### src/rtl/async_fifo.sv
// async_fifo: depth x width single-clock FIFO, async active-low reset, full/empty flags.
// Define FIFO_FWFT_EN for first-word fall-through reads (0-cycle read latency).
module async_fifo #(
  parameter int depth = 8,
  parameter int width = 8,
  parameter int addr  = $clog2(depth)
) (
  input  logic             clk,
  input  logic             rst,
  input  logic             wr,
  input  logic [width-1:0] wr_data,
  input  logic             rd,
  output logic [width-1:0] rd_data,
  output logic             full,
  output logic             empty
);

  logic [addr:0]      wr_ptr;
  logic [addr:0]      rd_ptr;
  logic [width-1:0]   FIFO [depth];
  logic               wr_en;
  logic               rd_en;
  logic [addr-1:0]    wr_idx;
  logic [addr-1:0]    rd_idx;

  assign wr_idx = wr_ptr[addr-1:0];
  assign rd_idx = rd_ptr[addr-1:0];

  // Extra pointer MSB tells a full ring from an empty one.
  assign empty = (wr_ptr == rd_ptr);
  assign full  = (wr_ptr[addr] != rd_ptr[addr]) &&
                 (wr_idx == rd_idx);

  assign wr_en = wr & ~full;
  assign rd_en = rd & ~empty;

  always_ff @(posedge clk or negedge rst) begin
    if (!rst) begin
      wr_ptr <= '0;
      for (int i = 0; i < depth; i++) begin
        FIFO[i] <= '0;
      end
    end else if (wr_en) begin
      FIFO[wr_idx] <= wr_data;
      wr_ptr       <= wr_ptr + 1'b1;
    end
  end

  always_ff @(posedge clk or negedge rst) begin
    if (!rst) begin
      rd_ptr <= '0;
    end else if (rd_en) begin
      rd_ptr <= rd_ptr + 1'b1;
    end
  end

`ifdef FIFO_FWFT_EN
  assign rd_data = empty ? '0 : FIFO[rd_idx];
`else
  logic [width-1:0] rd_q;

  always_ff @(posedge clk or negedge rst) begin
    if (!rst) begin
      rd_q <= '0;
    end else if (rd_en) begin
      rd_q <= FIFO[rd_idx];
    end
  end

  assign rd_data = rd_q;
`endif

endmodule

### config.mk
export PLATFORM = asap7
export DESIGN_NAME = async_fifo
export DESIGN_NICKNAME = d
export VERILOG_FILES = /design/src/rtl/async_fifo.sv
export SDC_FILE = /design/constraint.sdc
export NUM_CORES = 1
export LEC_CHECK = 0
export ABC_AREA = 1
export BUFFER_PORTS_ARGS = -buffer_cell BUFx3_ASAP7_75t_R
export CAP_MARGIN = 0
export CORE_ASPECT_RATIO = 0.6
export CORE_MARGIN = 2.5
export CORE_UTILIZATION = 30
export CORNER = BC
export DETAILED_ROUTE_END_ITERATION = 6
export PLACE_DENSITY = 0.53
export SLEW_MARGIN = 20
export SYNTH_ARGS = -nofsm -noshare
export SYNTH_HDL_FRONTEND = slang
export SYNTH_SLANG_ARGS = --single-unit
### constraint.sdc
# times in ps, capacitances in fF
create_clock -name clk -period 220 [get_ports clk]
set_input_delay 11 -clock clk [delete_from_list [all_inputs] [get_ports clk]]
set_output_delay 11 -clock clk [all_outputs]
set_load 10 [all_outputs]
==> results of run 1 <==
state kept, by name, summed over array words and instances, names as in the netlist:
signal / flops
FIFO: 64
rd_data: 8
rd_ptr: 4
wr_ptr: 4
power groups by stage:
stage | registers, mW | logic [mW] | clock network, mW
after floorplan | 1.03 | 2.18 | 0
after global placement | 1.05 | 2.48 | 0
after detailed placement | 1.06 | 2.47 | 0
after CTS | 1.04 | 2.48 | 0.509
after global routing | 1.06 | 2.59 | 0.528
final | 1.04 | 2.47 | 0.506
final timing paths:
kind	startpoint	to	slack, ps	depth (start not counted)
min in group asynchronous	rst	FIFO[60]	10	4
worst max-delay path	rd_ptr[0]	empty	9	6
max in group asynchronous	rst	FIFO[15]	145	5
worst min-delay path	wr	wr_ptr[1]	7	5
worst min register to register	FIFO[29]	FIFO[29]	47	3
worst max register to register	rd_ptr[0]	FIFO[17]	10	7
worst max-delay path, cell delays in order (launching register included):
cell and delay, ps:
DFFASRHQNx1 57, XOR2x1 27, NOR2x2 14, NAND2x2 10, BUFx3 16, NOR2x2 10
BUFx3 22
per-layer routing:
layer	up-vias	part of all wire, %	GRT usage (%)
M4	32	8.0	1.99
M6	0	0	0
M2	3104	49	13.6
M5	2	1.8	0.899
M7	-	0	0
M1	1987	-	-
M3	216	41	8.13
logic make-up after synthesis:
kind of cell / count (synthesis) / synth area share (%)
compound gates: 102 / 14.3
simple gates: 262 / 36.5
buf+inv: 138 / 11.0
flops: 80 / 35.9
other cells: 1 / 0.0518
xor+xnor: 11 / 2.16
what timing repair did:
| action | in CTS | in global routing |
|---|---|---|
| resized for setup | 0 | 0 |
| setup buffers | 0 | 0 |
| hold endpoints to repair | 87 | 0 |
| hold buffers | 12 | 0 |
area by class of cell:
| cell class | instances | area (um2) | share of cell area [%] |
|---|---|---|---|
| multi-input combinational | 375 | 44.7 | 47.1 |
| sequential | 80 | 30.3 | 31.9 |
| timing repair buffer | 72 | 7.00 | 7.37 |
| inverter | 91 | 4.08 | 4.30 |
| tie | 80 | 3.50 | 3.68 |
| tap | 94 | 2.74 | 2.89 |
| clock buffer | 15 | 2.54 | 2.67 |
| clock inverter | 1 | 0.0729 | 0.0767 |
layout by cell type (no fill, tap or decap), drive strengths merged:
cell type  Yosys  routed
XOR2          10      10
AND3          22      22
OAI21         83      83
BUF           47      87
NAND3         64      64
NAND2        141     141
TIEHI          1      80
XNOR2          1       1
NOR2          24      24
DFFASRHQN     80      80
AO21           9       9
INV           91      92
NOR3           1       1
AND2          10      10
AOI21          2       2
AOI211         8       8
through the flow:
stage | area, um2 | std cells
3_3_place_gp | 91.5 | 780
2_1_floorplan | 87.8 | 673
3_5_place_dp | 91.5 | 780
4_1_cts | 95.0 | 808
6_report | 95.0 | 808
5_1_grt | 95.0 | 808
==> reports/metrics.cfg, run 1 <==
[clock_tree]
root_buffer = BUFx8
worstSkewPairLatency_ps = 43
ctsHtreeMaxLevel = 3
numCtsBuffers = 9
cts.path.max_buffers = 2
clock-sinks = 80
clkSlewWorstSetupHoldPaths_ps = 12
cts_tree = built

[pwr]
sw_frac_of_total_pct = 48.1
p_per_area_nw_per_um2 = 42300
p_leak_nw = 48.3
switchingPower_mw = 1.93
p_total_mw = 4.02
intPower_mw = 2.09
p_comb_share_pct = 61.4
pwr-share-seq_pct = 26.0
p_clk_share_pct = 12.6
vdd_drop_max_mv = 12.2

[synthesis]
synth_top_area_share_pct = 35.9
synth_top_area_cell = DFFASRHQNx1
syn_area_um2 = 84.4
ys_ff_latch = 80
syn_inst = 594
yosysMostFrequentCell = NAND2x1
synth_area_leaders = DFFASRHQNx1 (36%), NAND3x1 (12%), OAI21x1 (11%)
ys_seq_area_share_pct = 35.9
avgSynthCellArea_um2 = 0.142
synth.distinct_cells = 25
async_reset_ff_share_pct = 100
yosys_warnings = 1
synthTopCellsByCount = NAND2x1 (90), INVx1 (84), OAI21x1 (83), DFFASRHQNx1 (80), NAND3x1 (64)
synth_flop_cell = DFFASRHQNx1

[finish]
fin_util_pct = 34.7
nFillCells = 1332
n_antenna_cell = 0
nets = 721
drive_gt1_share_pct = 23.2
syn2layout_area_growth_pct = 12.6

[drt]
vias_per_cell = 6.61
drt_iter0_drc = 121
postRouteAntennaNets = 0
drc = 0
wl_m4_um = 154
first_pass_iters = 3
wl_m2_um = 941
num_vias = 5341
wl_per_cell_um = 2.38
wirelength_um = 1920
dr_wl_m3_um = 788

[floorplanning]
die_x_um = 26.7
ios = 22
core_area_um2 = 274
die_area_um2 = 479
die_y_um = 18.0
initial_core_util_pct = 30.8
rows = 47

[global_routing]
grt_max_degree = 40
grt_usage_pct = 5.03
grt_pass1_vias = 4788
grt_pass1_wl_um = 2920
grt-ovfl-total = 0

[sta]
clock.fmax_mhz = 4740
fin_skew_ps = 3.70
fin_ws_ps = 9.19
rsz0062_at_grt = no
min_period_ps = 211
fin_setup_tns_ps = 0
worstMarginPinSlew_ps = 94.0
timing.hold.ws_ps = 6.62
period_share_pct = 95.8
max_slew_margin_pct = 70.6
hold_violations = 0
slew_viol_final = 0
setup-violations-final = 0

[critical_path]
end_kind = primary output
crit_arrival_ps = 200
critical_path_required_ps = 209
cp_max_fo = 4
cp-start-kind = flip-flop
crit_type = flip-flop to primary output

[place]
gp_congestion = 0.557
dp_hpwl_um = 1360
port_buffers = 21
dp_slack_ps = 12.2

[hold_path]
hold_class = input port to flip-flop

[flow_run]
cap_violations = 0

[run_status]
outcome = finished clean

Power figures use the tool's default switching activity.
==> run 2: changes to the inputs <==
- CTS_CLUSTER_SIZE: unset -> 20
- PLACE_DENSITY: 0.53 -> 0.54
- clock period: 220 -> 190 ps (I/O delays scaled with it)
==> run 2 against run 1 <==
Against the previous run: the flow now finishes with violations (setup timing); largest cell class unchanged; utilization grew 2.3 points; critical path type is now flip-flop to flip-flop; critical endpoint is now FIFO[36]; register-to-register slack worse by 25 ps; die area did not move; largest power group unchanged; via count increased by 3.0%; sequential share of layout area fell by 2.0 points; sequential power increased by 16%; worst hold slack got worse by 5.1 ps; clock skew is 1.3 ps lower.
==> reports/metrics.cfg, run 2 (synthesized netlist as in run 1, its figures left out) <==
[run_status]
outcome = finished, violations left
violations = setup timing

[finish]
syn2layout_area_growth_pct = 20.1
fin_util_pct = 37.0
top_register = FIFO
n_antenna_cell = 0
nets = 758
final_cell_mix = OAI21x1 (83), NAND2x1 (83), INVx1 (82)
drive_gt1_share_pct = 29.6
largest_register_ffs = 64

[clock_tree]
worstSkewPairLatency_ps = 42
cts_tree = built
ctsHtreeMaxLevel = 3
cts.path.max_buffers = 2
numCtsBuffers = 9
clkSlewWorstSetupHoldPaths_ps = 13
root_buffer = BUFx8
clock-sinks = 80

[floorplanning]
die_area_um2 = 479
ios = 22
initial_core_util_pct = 30.8
die_y_um = 18.0
die_x_um = 26.7
core_area_um2 = 274
rows = 47

[sta]
slew_viol_final = 0
worstMarginPinSlew_ps = 85.1
max_slew_margin_pct = 73.4
rsz0062_at_grt = yes
setup-violations-final = 77
fin_ws_ps = -15.3
fin_skew_ps = 2.37
clock.fmax_mhz = 4870
hold_violations = 0
period_share_pct = 108
min_period_ps = 205

[drt]
first_pass_iters = 3
wirelength_um = 1910
drt_iter0_drc = 92
postRouteAntennaNets = 0
num_vias = 5503
wl_per_cell_um = 2.26
vias_per_cell = 6.51
drc = 0

[pwr]
p_per_area_nw_per_um2 = 49400
vdd_drop_max_mv = 12.8
p_leak_nw = 54.6

[critical_path]
end_kind = flip-flop
critical_path_required_ps = 219
cp_max_fo = 11
cp-start-kind = flip-flop
crit_arrival_ps = 234
crit_type = flip-flop to flip-flop

[place]
port_buffers = 21
dp_hpwl_um = 1410
dp_slack_ps = -5.16
gp_congestion = 0.540

[flow_run]
cap_violations = 0

[global_routing]
grt-ovfl-total = 0
grt_max_degree = 35
grt_usage_pct = 4.97
grt_pass1_vias = 4686
grt_pass1_wl_um = 2880

[hold_path]
hold_class = input port to asynchronous set/reset pin

==> run 2: cell type report <==
type / count / area, um2
Multi-Input combinational cell: 375 / 45.9
Clock inverter: 2 / 0.146
Sequential cell: 80 / 30.3
Inverter: 91 / 4.13
Fill cell: 1319 / 173
Tap cell: 94 / 2.74
Timing Repair Buffer: 109 / 12.3
Tie cell: 80 / 3.50
Clock buffer: 14 / 2.25
==> run 2: critical path: stages (launching register included) <==
cell and delay (ps):
DFFASRHQNx1 50, XOR2x1 24, BUFx3 17, NOR3x1 13, AOI21x1 15, BUFx6f 20
BUFx12f 19, NAND3x1 12, NAND2x2 11
==> run 2: power by group <==
part / total (mW) / internal [mW] / switching, mW
logic: 3.26 / 1.34 / 1.92
registers: 1.21 / 1.02 / 0.193
clock network: 0.542 / 0.303 / 0.239
==> run 2: metal layers <==
metal | track usage [%] | up-vias | wire, um
M2 | 14.0 | 3203 | 956
M3 | 7.58 | 213 | 762
M4 | 1.89 | 26 | 160
M5 | 0.948 | 0 | 33
M7 | 0 | - | 0
M6 | 0 | 0 | 0
M1 | - | 2061 | -
==> run 2: worst paths after layout <==
check,from,end,slack [ps],depth (start not counted)
worst min-delay path,rst,FIFO[61],2,4
min in group clk,rd,rd_ptr[0],5,4
worst min register to register,FIFO[19],FIFO[19],46,3
max in group asynchronous,rst,FIFO[51],158,4
worst max-delay path,rd_ptr[1],FIFO[36],-15,8
worst max register to register,rd_ptr[1],FIFO[36],-15,8
==> run 2: through the flow <==
step / area (um2) / std cells / power [mW] / hold slack (ps) / TNS [ps]
2_1_floorplan: 87.8 / 673 / 3.67 / -7.40 / -11.6
3_3_place_gp: 94.4 / 807 / 4.19 / 16.9 / -118
3_5_place_dp: 94.4 / 807 / 4.19 / 16.2 / -171
4_1_cts: 99.4 / 843 / 4.89 / 3.18 / -591
5_1_grt: 101 / 845 / 5.20 / 1.20 / -1268
6_report: 101 / 845 / 5.01 / 1.51 / -798
==> run 2: what timing repair did <==
| action | CTS | global route |
|---|---|---|
| gates resized for setup | 29 | 25 |
| hold buffers | 12 | 0 |
| endpoints found under the setup margin | 78 | 80 |
| pin swaps | 12 | 24 |
| cloned | 3 | 1 |
| hold endpoints to repair | 67 | 0 |
| setup buffers | 5 | 1 |
==> run 3: changes to the inputs <==
- SKIP_LAST_GASP: unset -> 1
==> run 3 against run 2 <==
Against the previous run: the flow still finishes with violations (setup timing); clock power is essentially flat; final cell count is the same; clock-buffer cell count is the same; largest cell class unchanged; highest routed layer unchanged.
==> reports/metrics.cfg, run 3 (synthesized netlist as in run 1, its figures left out) <==
[finish]
fin_util_pct = 37.0
drive_gt1_share_pct = 29.4
top_register = FIFO
syn2layout_area_growth_pct = 20.1
n_antenna_cell = 0
largest_register_ffs = 64
final_area_um2 = 101
final_cell_mix = NAND2x1 (84), OAI21x1 (83), INVx1 (82)
nets = 758
final_common_cell = NAND2x1

[drt]
num_vias = 5531
drt_iter0_drc = 84
wirelength_um = 1920
first_pass_iters = 3
wl_per_cell_um = 2.27
drc = 0
vias_per_cell = 6.55
postRouteAntennaNets = 0

[critical_path]
crit_chain = XOR2x1 > BUFx3 > NOR3x1 > AOI21x1 > BUFx6f > BUFx6f > NAND3x1 > NAND2x2
crit_path_top_delay_cell = DFFASRHQNx1
crit_top_cell = BUFx6f
max_stage_delay_ps = 50
critical_path_required_ps = 219
end_kind = flip-flop
cpLargestDelayFamily = buffers and inverters
critPathBufInv = 3
crit_arrival_ps = 233
cp-start-kind = flip-flop
crit_type = flip-flop to flip-flop
cp_max_fo = 11

[sta]
min_period_ps = 204
slew_viol_final = 0
worstMarginPinSlew_ps = 86.2
period_share_pct = 107
clock.fmax_mhz = 4900
rsz0062_at_grt = yes
setup-violations-final = 76
timing.hold.ws_ps = 1.47
fin_setup_tns_ps = -786
fin_skew_ps = 2.06
max_slew_margin_pct = 73.0
fin_ws_ps = -14.1
hold_violations = 0

[place]
dp_hpwl_um = 1410
dpl-instance-area_um2 = 94.4
port_buffers = 21
gp_congestion = 0.540

[pwr]
intPower_mw = 2.66
p_clk_share_pct = 10.8
p_leak_nw = 54.6
p_per_area_nw_per_um2 = 49400
sw_frac_of_total_pct = 46.9
vdd_drop_max_mv = 12.8
p_comb_share_pct = 65.1
pwr-share-seq_pct = 24.1
switchingPower_mw = 2.35

[global_routing]
grt_pass1_vias = 4686
grt_max_degree = 35
grt_pass1_wl_um = 2880
grt-ovfl-total = 0
grt_usage_pct = 4.97

[run_status]
violations = setup timing
outcome = finished, violations left

[clock_tree]
cts.path.max_buffers = 2
numCtsBuffers = 9
worstSkewPairLatency_ps = 42
cts_tree = built
clkSlewWorstSetupHoldPaths_ps = 13
root_buffer = BUFx8
ctsHtreeMaxLevel = 3
clock-sinks = 80

[floorplanning]
die_area_um2 = 479
die_x_um = 26.7
rows = 47
ios = 22
core_area_um2 = 274
die_y_um = 18.0
initial_core_util_pct = 30.8

[flow_run]
cap_violations = 0

[hold_path]
hold_class = input port to asynchronous set/reset pin

-- run 3: cell count changes in the layout (fill, tap and decap cells not counted) --
cell     previous run  this run
AND3x2              3         2
AND3x4              6         7
NAND2x2            58        57
NAND2x1            83        84
-- run 3: stage by stage --
step / setup WS, ps / std cells / power (mW)
2_1_floorplan: -1.95 / 673 / 3.67
3_3_place_gp: -4.73 / 807 / 4.19
3_5_place_dp: -5.16 / 807 / 4.19
4_1_cts: -12.4 / 843 / 4.89
5_1_grt: -20.3 / 845 / 5.20
6_report: -14.1 / 845 / 5.01
-- run 3: path summary, 6_finish.rpt --
| check | start | to | slack, ps | cells after the start |
|---|---|---|---|---|
| max | rd_ptr[1] | FIFO[2] | -14 | 8 |
| min | rst | FIFO[61] | 1 | 4 |
| max reg2reg | rd_ptr[1] | FIFO[2] | -14 | 8 |
| min reg2reg | FIFO[19] | FIFO[19] | 46 | 3 |
| max in group asynchronous | rst | FIFO[51] | 158 | 4 |
| min in group clk | rd | rd_ptr[0] | 5 | 4 |
-- run 3: cell type report --
class	instances	area, um2
Clock buffer	14	2.25
Clock inverter	2	0.146
Fill cell	1321	173
Inverter	91	4.13
Multi-Input combinational cell	375	46.0
Sequential cell	80	30.3
Tap cell	94	2.74
Tie cell	80	3.50
Timing Repair Buffer	109	12.3
-- run 3: layer usage --
metal	wire, um	GRT usage [%]
M7	0	0
M4	162	1.89
M6	0	0
M2	956	14.0
M3	763	7.58
M5	33	0.948
-- run 3: timing repair --
| action | CTS | global route |
|---|---|---|
| resized for setup | 28 | 26 |
| setup buffers | 5 | 1 |
| cloned | 3 | 1 |
| endpoints found under the setup margin | 78 | 80 |
| hold buffers | 12 | 0 |
| endpoints found under the hold margin | 67 | 0 |
| pin swaps | 11 | 28 |
-- run 3: power by group through the flow --
stage	clock network, mW	registers [mW]	logic [mW]
global placement	0	1.22	2.97
finish	0.542	1.21	3.26
detailed placement	0	1.22	2.97
global route	0.565	1.23	3.41
CTS	0.547	1.20	3.14
floorplan	0	1.19	2.48
-- run 3: tightest hold or removal path, cell delays in order --
cell and delay [ps]:
BUFx2 10, BUFx2 11, BUFx3 14, BUFx6f 17
